<file path="src/rtl/ann_load_sequencer.sv">
// Drains the shared input FIFO in load order: KD-tree nodes, then leaf patches, then query
// patches. Packs each multi-word record and writes it, or hands it to the search engine.
module ann_load_sequencer #(
  parameter int DATA_WIDTH = 11,
  parameter int PATCH_SIZE = 5,
  parameter int LEAF_SIZE  = 8,
  parameter int NUM_LEAVES = 64,
  parameter int NUM_QUERYS = 494,
  localparam int NODE_AW   = $clog2(NUM_LEAVES - 1),
  localparam int LEAF_AW   = $clog2(NUM_LEAVES),
  localparam int PATCH_AW  = $clog2(LEAF_SIZE),
  localparam int QIDX_W    = $clog2(NUM_QUERYS),
  localparam int PACK_W    = PATCH_SIZE * DATA_WIDTH
) (
  input  logic                             io_clk,
  input  logic                             io_rst_n,
  input  logic                             load_kdtree,
  input  logic [DATA_WIDTH-1:0]            in_fifo_rdata,
  input  logic                             in_fifo_rempty_n,
  output logic                             in_fifo_deq,
  output logic                             node_wen,
  output logic [NODE_AW-1:0]               node_waddr,
  output logic [2*DATA_WIDTH-1:0]          node_wdata,
  output logic                             leaf_wen,
  output logic [LEAF_AW-1:0]               leaf_waddr,
  output logic [PATCH_AW-1:0]              leaf_wpatch,
  output logic [(PATCH_SIZE+1)*DATA_WIDTH-1:0] leaf_wdata,
  output logic                             query_valid,
  input  logic                             query_ready,
  output logic [PACK_W-1:0]                query_data,
  output logic [QIDX_W-1:0]                query_idx,
  output logic                             busy,
  output logic                             load_done
);

  localparam int WCNT_W = $clog2(PATCH_SIZE + 1);

  typedef enum logic [2:0] {S_IDLE, S_NODE, S_LEAF, S_QWORD, S_QHOLD} state_e;

  state_e                          state_q, state_d;
  logic [WCNT_W-1:0]               word_cnt_q, word_cnt_d;
  logic [NODE_AW-1:0]              node_cnt_q, node_cnt_d;
  logic [LEAF_AW-1:0]              leaf_cnt_q, leaf_cnt_d;
  logic [PATCH_AW-1:0]             patch_cnt_q, patch_cnt_d;
  logic [QIDX_W-1:0]               query_idx_q, query_idx_d;
  logic [DATA_WIDTH-1:0]           index_q, index_d;
  logic [PACK_W-1:0]               pack_q, pack_d;
  logic                            node_wen_q, node_wen_d;
  logic [NODE_AW-1:0]              node_waddr_q, node_waddr_d;
  logic [2*DATA_WIDTH-1:0]         node_wdata_q, node_wdata_d;
  logic                            leaf_wen_q, leaf_wen_d;
  logic [LEAF_AW-1:0]              leaf_waddr_q, leaf_waddr_d;
  logic [PATCH_AW-1:0]             leaf_wpatch_q, leaf_wpatch_d;
  logic [(PATCH_SIZE+1)*DATA_WIDTH-1:0] leaf_wdata_q, leaf_wdata_d;
  logic                            query_valid_q, query_valid_d;
  logic                            load_done_q, load_done_d;

  // A word is consumed only in the word-collecting states; QHOLD back-pressures the FIFO.
  assign in_fifo_deq = in_fifo_rempty_n &&
                       (state_q inside {S_NODE, S_LEAF, S_QWORD});

  always_comb begin
    // NOTE: every signal gets a default first, so no path through the case can infer a latch.
    state_d       = state_q;
    word_cnt_d    = word_cnt_q;
    node_cnt_d    = node_cnt_q;
    leaf_cnt_d    = leaf_cnt_q;
    patch_cnt_d   = patch_cnt_q;
    query_idx_d   = query_idx_q;
    index_d       = index_q;
    pack_d        = pack_q;
    node_wen_d    = 1'b0;
    node_waddr_d  = node_waddr_q;
    node_wdata_d  = node_wdata_q;
    leaf_wen_d    = 1'b0;
    leaf_waddr_d  = leaf_waddr_q;
    leaf_wpatch_d = leaf_wpatch_q;
    leaf_wdata_d  = leaf_wdata_q;
    query_valid_d = query_valid_q;
    load_done_d   = 1'b0;

    case (state_q)
      S_IDLE: begin
        if (load_kdtree) begin
          state_d     = S_NODE;
          word_cnt_d  = '0;
          node_cnt_d  = '0;
          leaf_cnt_d  = '0;
          patch_cnt_d = '0;
          query_idx_d = '0;
        end
      end

      S_NODE: begin
        if (in_fifo_deq) begin
          if (!word_cnt_q[0]) begin
            index_d    = in_fifo_rdata;
            word_cnt_d = WCNT_W'(1);
          end else begin
            word_cnt_d   = '0;
            node_wen_d   = 1'b1;
            node_waddr_d = node_cnt_q;
            node_wdata_d = {index_q, in_fifo_rdata};
            node_cnt_d   = node_cnt_q + 1'b1;
            if (node_cnt_q == NODE_AW'(NUM_LEAVES - 2)) begin
              state_d    = S_LEAF;
              node_cnt_d = '0;
            end
          end
        end
      end

      S_LEAF: begin
        if (in_fifo_deq) begin
          if (word_cnt_q == WCNT_W'(PATCH_SIZE)) begin
            // Trailing word is the original patch index; the packer already holds w4..w0.
            word_cnt_d    = '0;
            leaf_wen_d    = 1'b1;
            leaf_waddr_d  = leaf_cnt_q;
            leaf_wpatch_d = patch_cnt_q;
            leaf_wdata_d  = {in_fifo_rdata, pack_q};
            patch_cnt_d   = patch_cnt_q + 1'b1;
            if (patch_cnt_q == PATCH_AW'(LEAF_SIZE - 1)) begin
              patch_cnt_d = '0;
              leaf_cnt_d  = leaf_cnt_q + 1'b1;
              if (leaf_cnt_q == LEAF_AW'(NUM_LEAVES - 1)) begin
                state_d    = S_QWORD;
                leaf_cnt_d = '0;
              end
            end
          end else begin
            pack_d     = {in_fifo_rdata, pack_q[PACK_W-1:DATA_WIDTH]};
            word_cnt_d = word_cnt_q + 1'b1;
          end
        end
      end

      S_QWORD: begin
        if (in_fifo_deq) begin
          pack_d = {in_fifo_rdata, pack_q[PACK_W-1:DATA_WIDTH]};
          if (word_cnt_q == WCNT_W'(PATCH_SIZE - 1)) begin
            word_cnt_d    = '0;
            state_d       = S_QHOLD;
            query_valid_d = 1'b1;
          end else begin
            word_cnt_d = word_cnt_q + 1'b1;
          end
        end
      end

      S_QHOLD: begin
        if (query_ready) begin
          query_valid_d = 1'b0;
          query_idx_d   = query_idx_q + 1'b1;
          if (query_idx_q == QIDX_W'(NUM_QUERYS - 1)) begin
            state_d     = S_IDLE;
            load_done_d = 1'b1;
          end else begin
            state_d = S_QWORD;
          end
        end
      end

      default: state_d = S_IDLE;
    endcase
  end

  // NOTE: the packer is ordinary flops, not RAM, so it is reset with everything else.
  always_ff @(posedge io_clk or negedge io_rst_n) begin
    if (!io_rst_n) begin
      state_q       <= S_IDLE;
      word_cnt_q    <= '0;
      node_cnt_q    <= '0;
      leaf_cnt_q    <= '0;
      patch_cnt_q   <= '0;
      query_idx_q   <= '0;
      index_q       <= '0;
      pack_q        <= '0;
      node_wen_q    <= 1'b0;
      node_waddr_q  <= '0;
      node_wdata_q  <= '0;
      leaf_wen_q    <= 1'b0;
      leaf_waddr_q  <= '0;
      leaf_wpatch_q <= '0;
      leaf_wdata_q  <= '0;
      query_valid_q <= 1'b0;
      load_done_q   <= 1'b0;
    end else begin
      // NOTE: non-blocking assignments so every flop samples pre-edge values.
      state_q       <= state_d;
      word_cnt_q    <= word_cnt_d;
      node_cnt_q    <= node_cnt_d;
      leaf_cnt_q    <= leaf_cnt_d;
      patch_cnt_q   <= patch_cnt_d;
      query_idx_q   <= query_idx_d;
      index_q       <= index_d;
      pack_q        <= pack_d;
      node_wen_q    <= node_wen_d;
      node_waddr_q  <= node_waddr_d;
      node_wdata_q  <= node_wdata_d;
      leaf_wen_q    <= leaf_wen_d;
      leaf_waddr_q  <= leaf_waddr_d;
      leaf_wpatch_q <= leaf_wpatch_d;
      leaf_wdata_q  <= leaf_wdata_d;
      query_valid_q <= query_valid_d;
      load_done_q   <= load_done_d;
    end
  end

  assign node_wen    = node_wen_q;
  assign node_waddr  = node_waddr_q;
  assign node_wdata  = node_wdata_q;
  assign leaf_wen    = leaf_wen_q;
  assign leaf_waddr  = leaf_waddr_q;
  assign leaf_wpatch = leaf_wpatch_q;
  assign leaf_wdata  = leaf_wdata_q;
  assign query_valid = query_valid_q;
  assign query_data  = pack_q;
  assign query_idx   = query_idx_q;
  assign busy        = (state_q != S_IDLE);
  assign load_done   = load_done_q;

endmodule

</file>
<file path="config.mk">
export PLATFORM = asap7
export DESIGN_NAME = ann_load_sequencer
export DESIGN_NICKNAME = d
export VERILOG_FILES = /design/src/rtl/ann_load_sequencer.sv
export SDC_FILE = /design/constraint.sdc
export NUM_CORES = 1
export LEC_CHECK = 0
export BUFFER_PORTS_ARGS = -buffer_cell BUFx2_ASAP7_75t_R
export CORE_UTILIZATION = 60
export CORNER = WC
export CTS_CLUSTER_DIAMETER = 20
export DETAILED_ROUTE_END_ITERATION = 8
export PLACE_DENSITY = 0.9
export REMOVE_ABC_BUFFERS = 1
export SLEW_MARGIN = 10
export SYNTH_ARGS = -nofsm -noshare
export SYNTH_HDL_FRONTEND = slang
export SYNTH_SLANG_ARGS = --single-unit
</file>
<file path="constraint.sdc">
# times in ps, capacitances in fF
create_clock -name io_clk -period 1280 [get_ports io_clk]
set_input_delay 64 -clock io_clk [delete_from_list [all_inputs] [get_ports io_clk]]
set_output_delay 64 -clock io_clk [all_outputs]
set_load 1 [all_outputs]
</file>
==> results of run 1 <==
==> state kept, by name, summed over array words and instances, names as in the netlist <==
signal       cells
word_cnt_q       3
node_cnt_q       6
state_q          3
leaf_wdata      66
leaf_cnt_q       6
node_wen         1
load_done        1
query_data      55
leaf_waddr       6
node_waddr       6
index_q         11
query_idx        9
patch_cnt_q      3
leaf_wpatch      3
query_valid      1
leaf_wen         1
node_wdata      22
==> metrics by stage <==
stage / power, mW / utilization / std cells
after global routing: 0.7025 / 0.7520 / 1470
after CTS: 0.6777 / 0.7498 / 1466
after detailed placement: 0.5552 / 0.7123 / 1398
after floorplan: 0.4634 / - / 1090
after global placement: 0.5501 / 0.7123 / 1398
final: 0.6786 / 0.7520 / 1470
==> cells by family after synthesis <==
| kind of cell | Yosys count | synth area share |
|---|---|---|
| buffers and inverters | 247 | 0.09360 |
| AND/OR/NAND/NOR | 209 | 0.1370 |
| other | 1 | 0.0003187 |
| XOR/XNOR | 5 | 0.005844 |
| flip-flops | 203 | 0.5608 |
| AO/OA/AOI/OAI | 280 | 0.2025 |
==> cells in the mapped netlist, types with 4 or more instances <==
library cell	n	area share
OA21x2	143	0.11
INVx1	188	0.060
NOR2x1	7	0.0045
BUFx2	49	0.026
OR4x1	10	0.0074
OR3x1	59	0.038
OAI21x1	8	0.0068
OR2x2	8	0.0051
AND2x2	36	0.023
AOI211x1	4	0.0051
DFFASRHQNx1	203	0.56
AO21x1	111	0.071
AO21x2	4	0.0030
AND4x1	5	0.0037
NAND2x1	45	0.029
AND3x1	30	0.019
==> report_power, final <==
part           switching (mW)  internal, mW
clock                  0.0496        0.0726
sequential             0.0300         0.223
combinational           0.151         0.151
==> area by class of cell <==
cell class	instances	area (sq um)
Tie cell	203	8.879
Fill cell	1103	55.49
Clock buffer	42	6.371
Timing Repair Buffer	228	17.10
Sequential cell	203	76.95
Inverter	190	8.340
Multi-Input combinational cell	494	47.39
Tap cell	110	3.208
==> layer usage <==
layer | vias to the layer above | part of all wire
M7 | - | 0
M6 | 0 | 0
M5 | 0 | 0.030
M4 | 137 | 0.14
M3 | 892 | 0.51
M2 | 5576 | 0.32
M1 | 3631 | -
==> worst min path at each step <==
stage | to
floorplan | index_q[0]$_DFFE_PN0P_
global placement | leaf_wdata[57]$_DFFE_PN0P_
detailed placement | leaf_wdata[60]$_DFFE_PN0P_
CTS | query_idx[3]$_DFFE_PN0P_
global route | state_q[2]$_DFFE_PN0P_
finish | leaf_wdata[64]$_DFFE_PN0P_
==> tightest hold or removal path: cells and delay by family <==
family,cells,cell delay (ps)
buffers and inverters,3,114
==> run summary, run 1 <==
## Outcome
* complete, but fails checks — result of the run
* hold timing — failing checks

## Worst setup path
* 7 — Worst path depth
* register — Setup crit start kind
* register — kind of end point of the critical path
* state_q[2]$_DFFE_PN0P_ — Reg2Reg Launch Point
* DFFASRHQNx1 — CP max-delay cell
* reg2reg — WS Path Type
* buffers and inverters — top cell family by delay on the critical path
* 1381 ps — data required time of the critical path
* 3 — buffer and inverter count on the worst path
* query_data[50]$_DFFE_PN0P_ — crit path to
* query_data[50]$_DFFE_PN0P_ — Reg-to-Reg End
* 46 — biggest fanout along the worst timing path
* INVx2 -> OR3x1 -> BUFx2 -> NOR2x2 -> BUFx2 -> AND2x2 -> AO21x1 — ordered cell list for the critical path
* 166 ps — Critical Path Max Stage Delay
* state_q[2]$_DFFE_PN0P_ — Worst setup startpoint
* 505 ps — Register-to-Register Setup Slack
* 7 — Worst R2R Path Depth
* BUFx2 — Top cell by count, worst path
* 876 ps — data arrival time of the critical path

## Drt
* 0 — antenna-violating nets left
* 4 — Initial DRT Pass Iterations
* 6.963 — ratio of routed vias to standard cells
* 1.974 um — drt wl/cell
* 2.902 mm — final routed wirelength across all metal layers
* 926 um — M2 wire length
* 403 um — routed length on M4
* 318 — Iteration-0 DRC Markers
* 0 — total DRC errors in the routed layout
* 1.484 mm — M3 wirelength from detailed routing
* 10.24k — count of vias placed by the detailed router

## Global routing
* 0 — total grt overflow
* 97 — pin count of the biggest net entering global routing
* 0.2686 — M2 routing resource usage after global routing
* 4.616 mm — first-pass GRT wire length
* 0.03450 — M4 demand-to-capacity share in global routing
* 0.1161 — global-route usage over all layers
* 9185 — vias in the first global route
* M2 — layer carrying the most global-route usage
* 0.2440 — M3 track utilization from global routing

## Flow run
* 0 — number of violations of the max-capacitance limit

## Floorplan
* 293.2 sq um — overall die area
* 17.12 um — die height
* 55 — FP Rows
* 223.7 sq um — core area
* 0.6134 — initial core utilization
* 189 — I/O pin total
* 17.12 um — DIE WIDTH

## Placed design
* 0.5564 — global placement routability congestion
* 545.2 ps — pre-CTS setup slack
* 188 — number of buffers inserted by port buffering
* 1.970 mm — Final HPWL DP
* 159.4 sq um — area after detailed placement

## Timing
* no — RSZ-0062 raised after global routing
* -5.503 ps — hold slack
* 774.6 ps — post-layout minimum cycle time
* 0.1061 — worst-case headroom to the max-slew limit
* 286.1 ps — worst slew pin tran
* 505.4 ps — worst setup margin
* 0 — max-slew violation count
* 0 ps — sum of negative setup slack
* 1291 MHz — achievable frequency
* 3 — Final Hold Violating Endpoints
* 12.36 ps — worst setup skew after layout
* 0.6052 — share of the cycle needed by the critical path after routing
* 0 — endpoints failing setup

## Logic synthesis
* 0.1452 sq um — mean instance size in the synthesized netlist
* DFFASRHQNx1 — top flip-flop cell by instance count after synthesis
* 137.2 sq um — post-synthesis instance area
* 37 — count of cell types in the netlist
* 945 — number of standard cells after synthesis
* 1 — warning count from the yosys run
* 203 — Seq cells post-synth
* 1.000 — async set or reset register ratio after synthesis
* 0.5608 — sequential share of the synthesized area

## Worst hold path
* in2async — kind of path behind the tightest hold check

## Clocking
* 3 — Max clock buf depth
* 203 — clk sinks
* 139 ps — clock latency on the worst-skew pair
* 0 — number of buffers inserted to repair setup after CTS
* done — clock tree from TritonCTS
* 23 ps — clock transition at the registers of the reported paths
* 1 — htree depth
* 24 — cts bufs inserted
* BUFx4 — root buffer cell
* 26 — count of hold-fix buffers inserted at cts

## Cells and area
* 0 — ANT cells
* 168.2 sq um — post-layout instance area
* 1360 — Net count, final
* 22.60% — area added between synthesis and finish
* BUFx2 — most common cell after layout, fill and taps aside
* 0.3493 — fraction of layout instances using a drive strength above 1
* BUFx2 (229), DFFASRHQNx1 (203), TIEHIx1 (203), INVx1 (188), OA21x2 (143) — commonest non-fill, non-tap cells in the layout

## Power and ir drop
* 4034 mW/mm^2 — pwr dens
* 1632 nW — Lkg Pwr
* 1619 uV — maximum resistive drop on vdd

Power figures use the tool's default switching activity.
==> run 2, diff against run 1 <==
--- a/config.mk
+++ b/config.mk
@@ -6,11 +6,11 @@
 export NUM_CORES = 1
 export LEC_CHECK = 0
 export BUFFER_PORTS_ARGS = -buffer_cell BUFx2_ASAP7_75t_R
-export CORE_UTILIZATION = 60
+export CORE_UTILIZATION = 57
 export CORNER = WC
 export CTS_CLUSTER_DIAMETER = 20
 export DETAILED_ROUTE_END_ITERATION = 8
-export PLACE_DENSITY = 0.9
+export PLACE_DENSITY = 0.86
 export REMOVE_ABC_BUFFERS = 1
 export SLEW_MARGIN = 10
 export SYNTH_ARGS = -nofsm -noshare
==> constraint.sdc (replaced) <==
# times in ps, capacitances in fF
create_clock -name io_clk -period 788 [get_ports io_clk]
set_input_delay 39.4 -clock io_clk [delete_from_list [all_inputs] [get_ports io_clk]]
set_output_delay 39.4 -clock io_clk [all_outputs]
set_load 1 [all_outputs]
==> run summary, run 2 (same netlist as run 1, synthesis figures left out) <==
## Clocking
* 203 — clk sinks, unchanged
* 137 ps — clock latency on the worst-skew pair, -2 ps
* 3 — Max clock buf depth, unchanged
* 41 — count of hold-fix buffers inserted at cts, +58%
* 25 — cts bufs inserted, +4.2%
* BUFx4 — root buffer cell
* 0 — number of buffers inserted to repair setup after CTS, unchanged
* 23 ps — clock transition at the registers of the reported paths, about the same
* 1 — htree depth, unchanged
* done — clock tree from TritonCTS

## Drt
* 2.908 mm — final routed wirelength across all metal layers, +0.21%
* 10.06k — count of vias placed by the detailed router, -1.7%
* 0 — total DRC errors in the routed layout, unchanged
* 6.756 — ratio of routed vias to standard cells, -3.0%
* 0 — antenna-violating nets left, unchanged
* 4 — Initial DRT Pass Iterations, unchanged
* 291 — Iteration-0 DRC Markers, -8.5%
* 1.953 um — drt wl/cell, -1.1%

## Placed design
* 188 — number of buffers inserted by port buffering, unchanged
* 1.933 mm — Final HPWL DP, -1.9%
* 1405 — DP Cell Count, +0.50%
* 0.5593 — global placement routability congestion, +0.52%

## Timing
* 11.43 ps — worst setup skew after layout, -0.9281 ps
* 0 — Final Hold Violating Endpoints, -3
* 612.6 ps — post-layout minimum cycle time, -162.0 ps
* 1632 MHz — achievable frequency, +26%
* 0 — max-slew violation count, unchanged
* 0.1901 — worst-case headroom to the max-slew limit, +0.08408
* 0.7774 — share of the cycle needed by the critical path after routing, +0.1722
* no — RSZ-0062 raised after global routing
* 0 — endpoints failing setup, unchanged
* 259.2 ps — worst slew pin tran, -26.91 ps
* 0 ps — sum of negative setup slack, unchanged

## Cells and area
* 1377 — Net count, final, +1.3%
* 1126 — fill cell total of the finished layout, +2.1%
* 0 — ANT cells, unchanged
* 1489 — post-route insts no fill, +1.3%
* 0.7130 — final core utilization, -0.03899
* BUFx2 — most common cell after layout, fill and taps aside
* BUFx2 (243), DFFASRHQNx1 (203), TIEHIx1 (203), INVx1 (188), OA21x2 (143) — commonest non-fill, non-tap cells in the layout
* 66 — flip-flop count of the largest register, all copies and words added, unchanged
* 23.49% — area added between synthesis and finish
* 0.3564 — fraction of layout instances using a drive strength above 1, +0.007099

## Worst setup path
* 3 — buffer and inverter count on the worst path, unchanged
* reg2reg — WS Path Type
* register — Setup crit start kind
* simple AND/OR/NAND/NOR gates — top cell family by delay on the critical path
* 895 ps — data required time of the critical path, -486 ps
* 54 — biggest fanout along the worst timing path, +17%
* register — kind of end point of the critical path
* 719 ps — data arrival time of the critical path, -156 ps
* DFFASRHQNx1 — CP max-delay cell
* BUFx2 -> AND2x2 -> AND2x2 -> NAND2x1 -> BUFx5 -> INVx1 -> NAND2x1 -> OA21x2 — ordered cell list for the critical path
* 101 ps — Critical Path Max Stage Delay, -65 ps

## Power and ir drop
* 1.110 mW — Final Total Pwr, +63%
* 6547 mW/mm^2 — pwr dens, +62%
* 1644 nW — Lkg Pwr, +0.78%
* 2910 uV — maximum resistive drop on vdd, +80%

## Floorplan
* 0.5774 — initial core utilization, -0.03601
* 237.7 sq um — core area, +6.2%
* 17.52 um — die height, +2.3%
* 57 — FP Rows, +3.6%
* 189 — I/O pin total, unchanged
* 17.52 um — DIE WIDTH, +2.3%
* 306.8 sq um — overall die area, +4.6%

## Global routing
* 0 — total grt overflow, unchanged
* 93 — pin count of the biggest net entering global routing, -4.1%
* 4.611 mm — first-pass GRT wire length, -0.11%
* 0.1129 — global-route usage over all layers, -0.003154
* 9207 — vias in the first global route, +0.24%

## Outcome
* complete, no violations — result of the run

## Worst hold path
* in2reg — kind of path behind the tightest hold check

## Flow run
* 0 — number of violations of the max-capacitance limit, unchanged

-- run 2: cell count changes in the layout (fill, tap and decap cells not counted) --
cell    before  now
BUFx10       3    2
BUFx2      229  243
BUFx5        1    2
BUFx8       31   32
-- run 2: final timing paths --
path	start	to	slack, ps	cells after the start
setup reg to reg	state_q[2]$_DFFE_PN0P_	leaf_waddr[5]$_DFFE_PN0P_	175	8
hold / removal	query_ready	state_q[2]$_DFFE_PN0P_	8	5
hold reg to reg	index_q[8]$_DFFE_PN0P_	node_wdata[19]$_DFFE_PN0P_	98	2
setup / recovery	state_q[2]$_DFFE_PN0P_	leaf_waddr[5]$_DFFE_PN0P_	175	8
max in group asynchronous	io_rst_n	leaf_waddr[4]$_DFFE_PN0P_	675	5
min in group asynchronous	io_rst_n	leaf_wdata[9]$_DFFE_PN0P_	12	5
-- run 2: routing by layer --
layer  track usage  vias to the layer above  routed length, um
M7               0                        -                  0
M6               0                        0                  0
M5         0.02377                        0                103
M4         0.03259                      133                418
M3          0.2363                      816               1466
M2          0.2628                     5447                919
M1               -                     3663                  -
-- run 2: where the power goes --
part / internal [mW] / switching (mW)
Clock: 0.119 / 0.0798
Combinational: 0.252 / 0.251
Sequential: 0.362 / 0.0431
Total: 0.734 / 0.374
-- run 2: worst min-delay path: cells and delay by family --
kind	cells	cell delay, ps
buffers and inverters	4	90
AO/OA/AOI/OAI	1	39
-- run 2: metrics by stage --
stage               worst slack [ps]  cell area (sq um)  hold WS (ps)
detailed placement             176.9              159.8         75.37
global route                   152.5              169.5         1.076
floorplan                     -319.5              141.6         11.15
CTS                            172.7              169.3        0.8906
global placement               187.7              159.8         77.61
finish                         175.4              169.5         8.433
-- run 2: final cells by class --
type                            instances  area (sq um)  share of cell area
Tie cell                              203         8.879             0.05240
Inverter                              190         8.340             0.04921
Multi-Input combinational cell        494         47.39              0.2796
Sequential cell                       203         76.95              0.4541
Timing Repair Buffer                  244         18.18              0.1073
Clock buffer                           41         6.401             0.03777
Tap cell                              114         3.324             0.01962
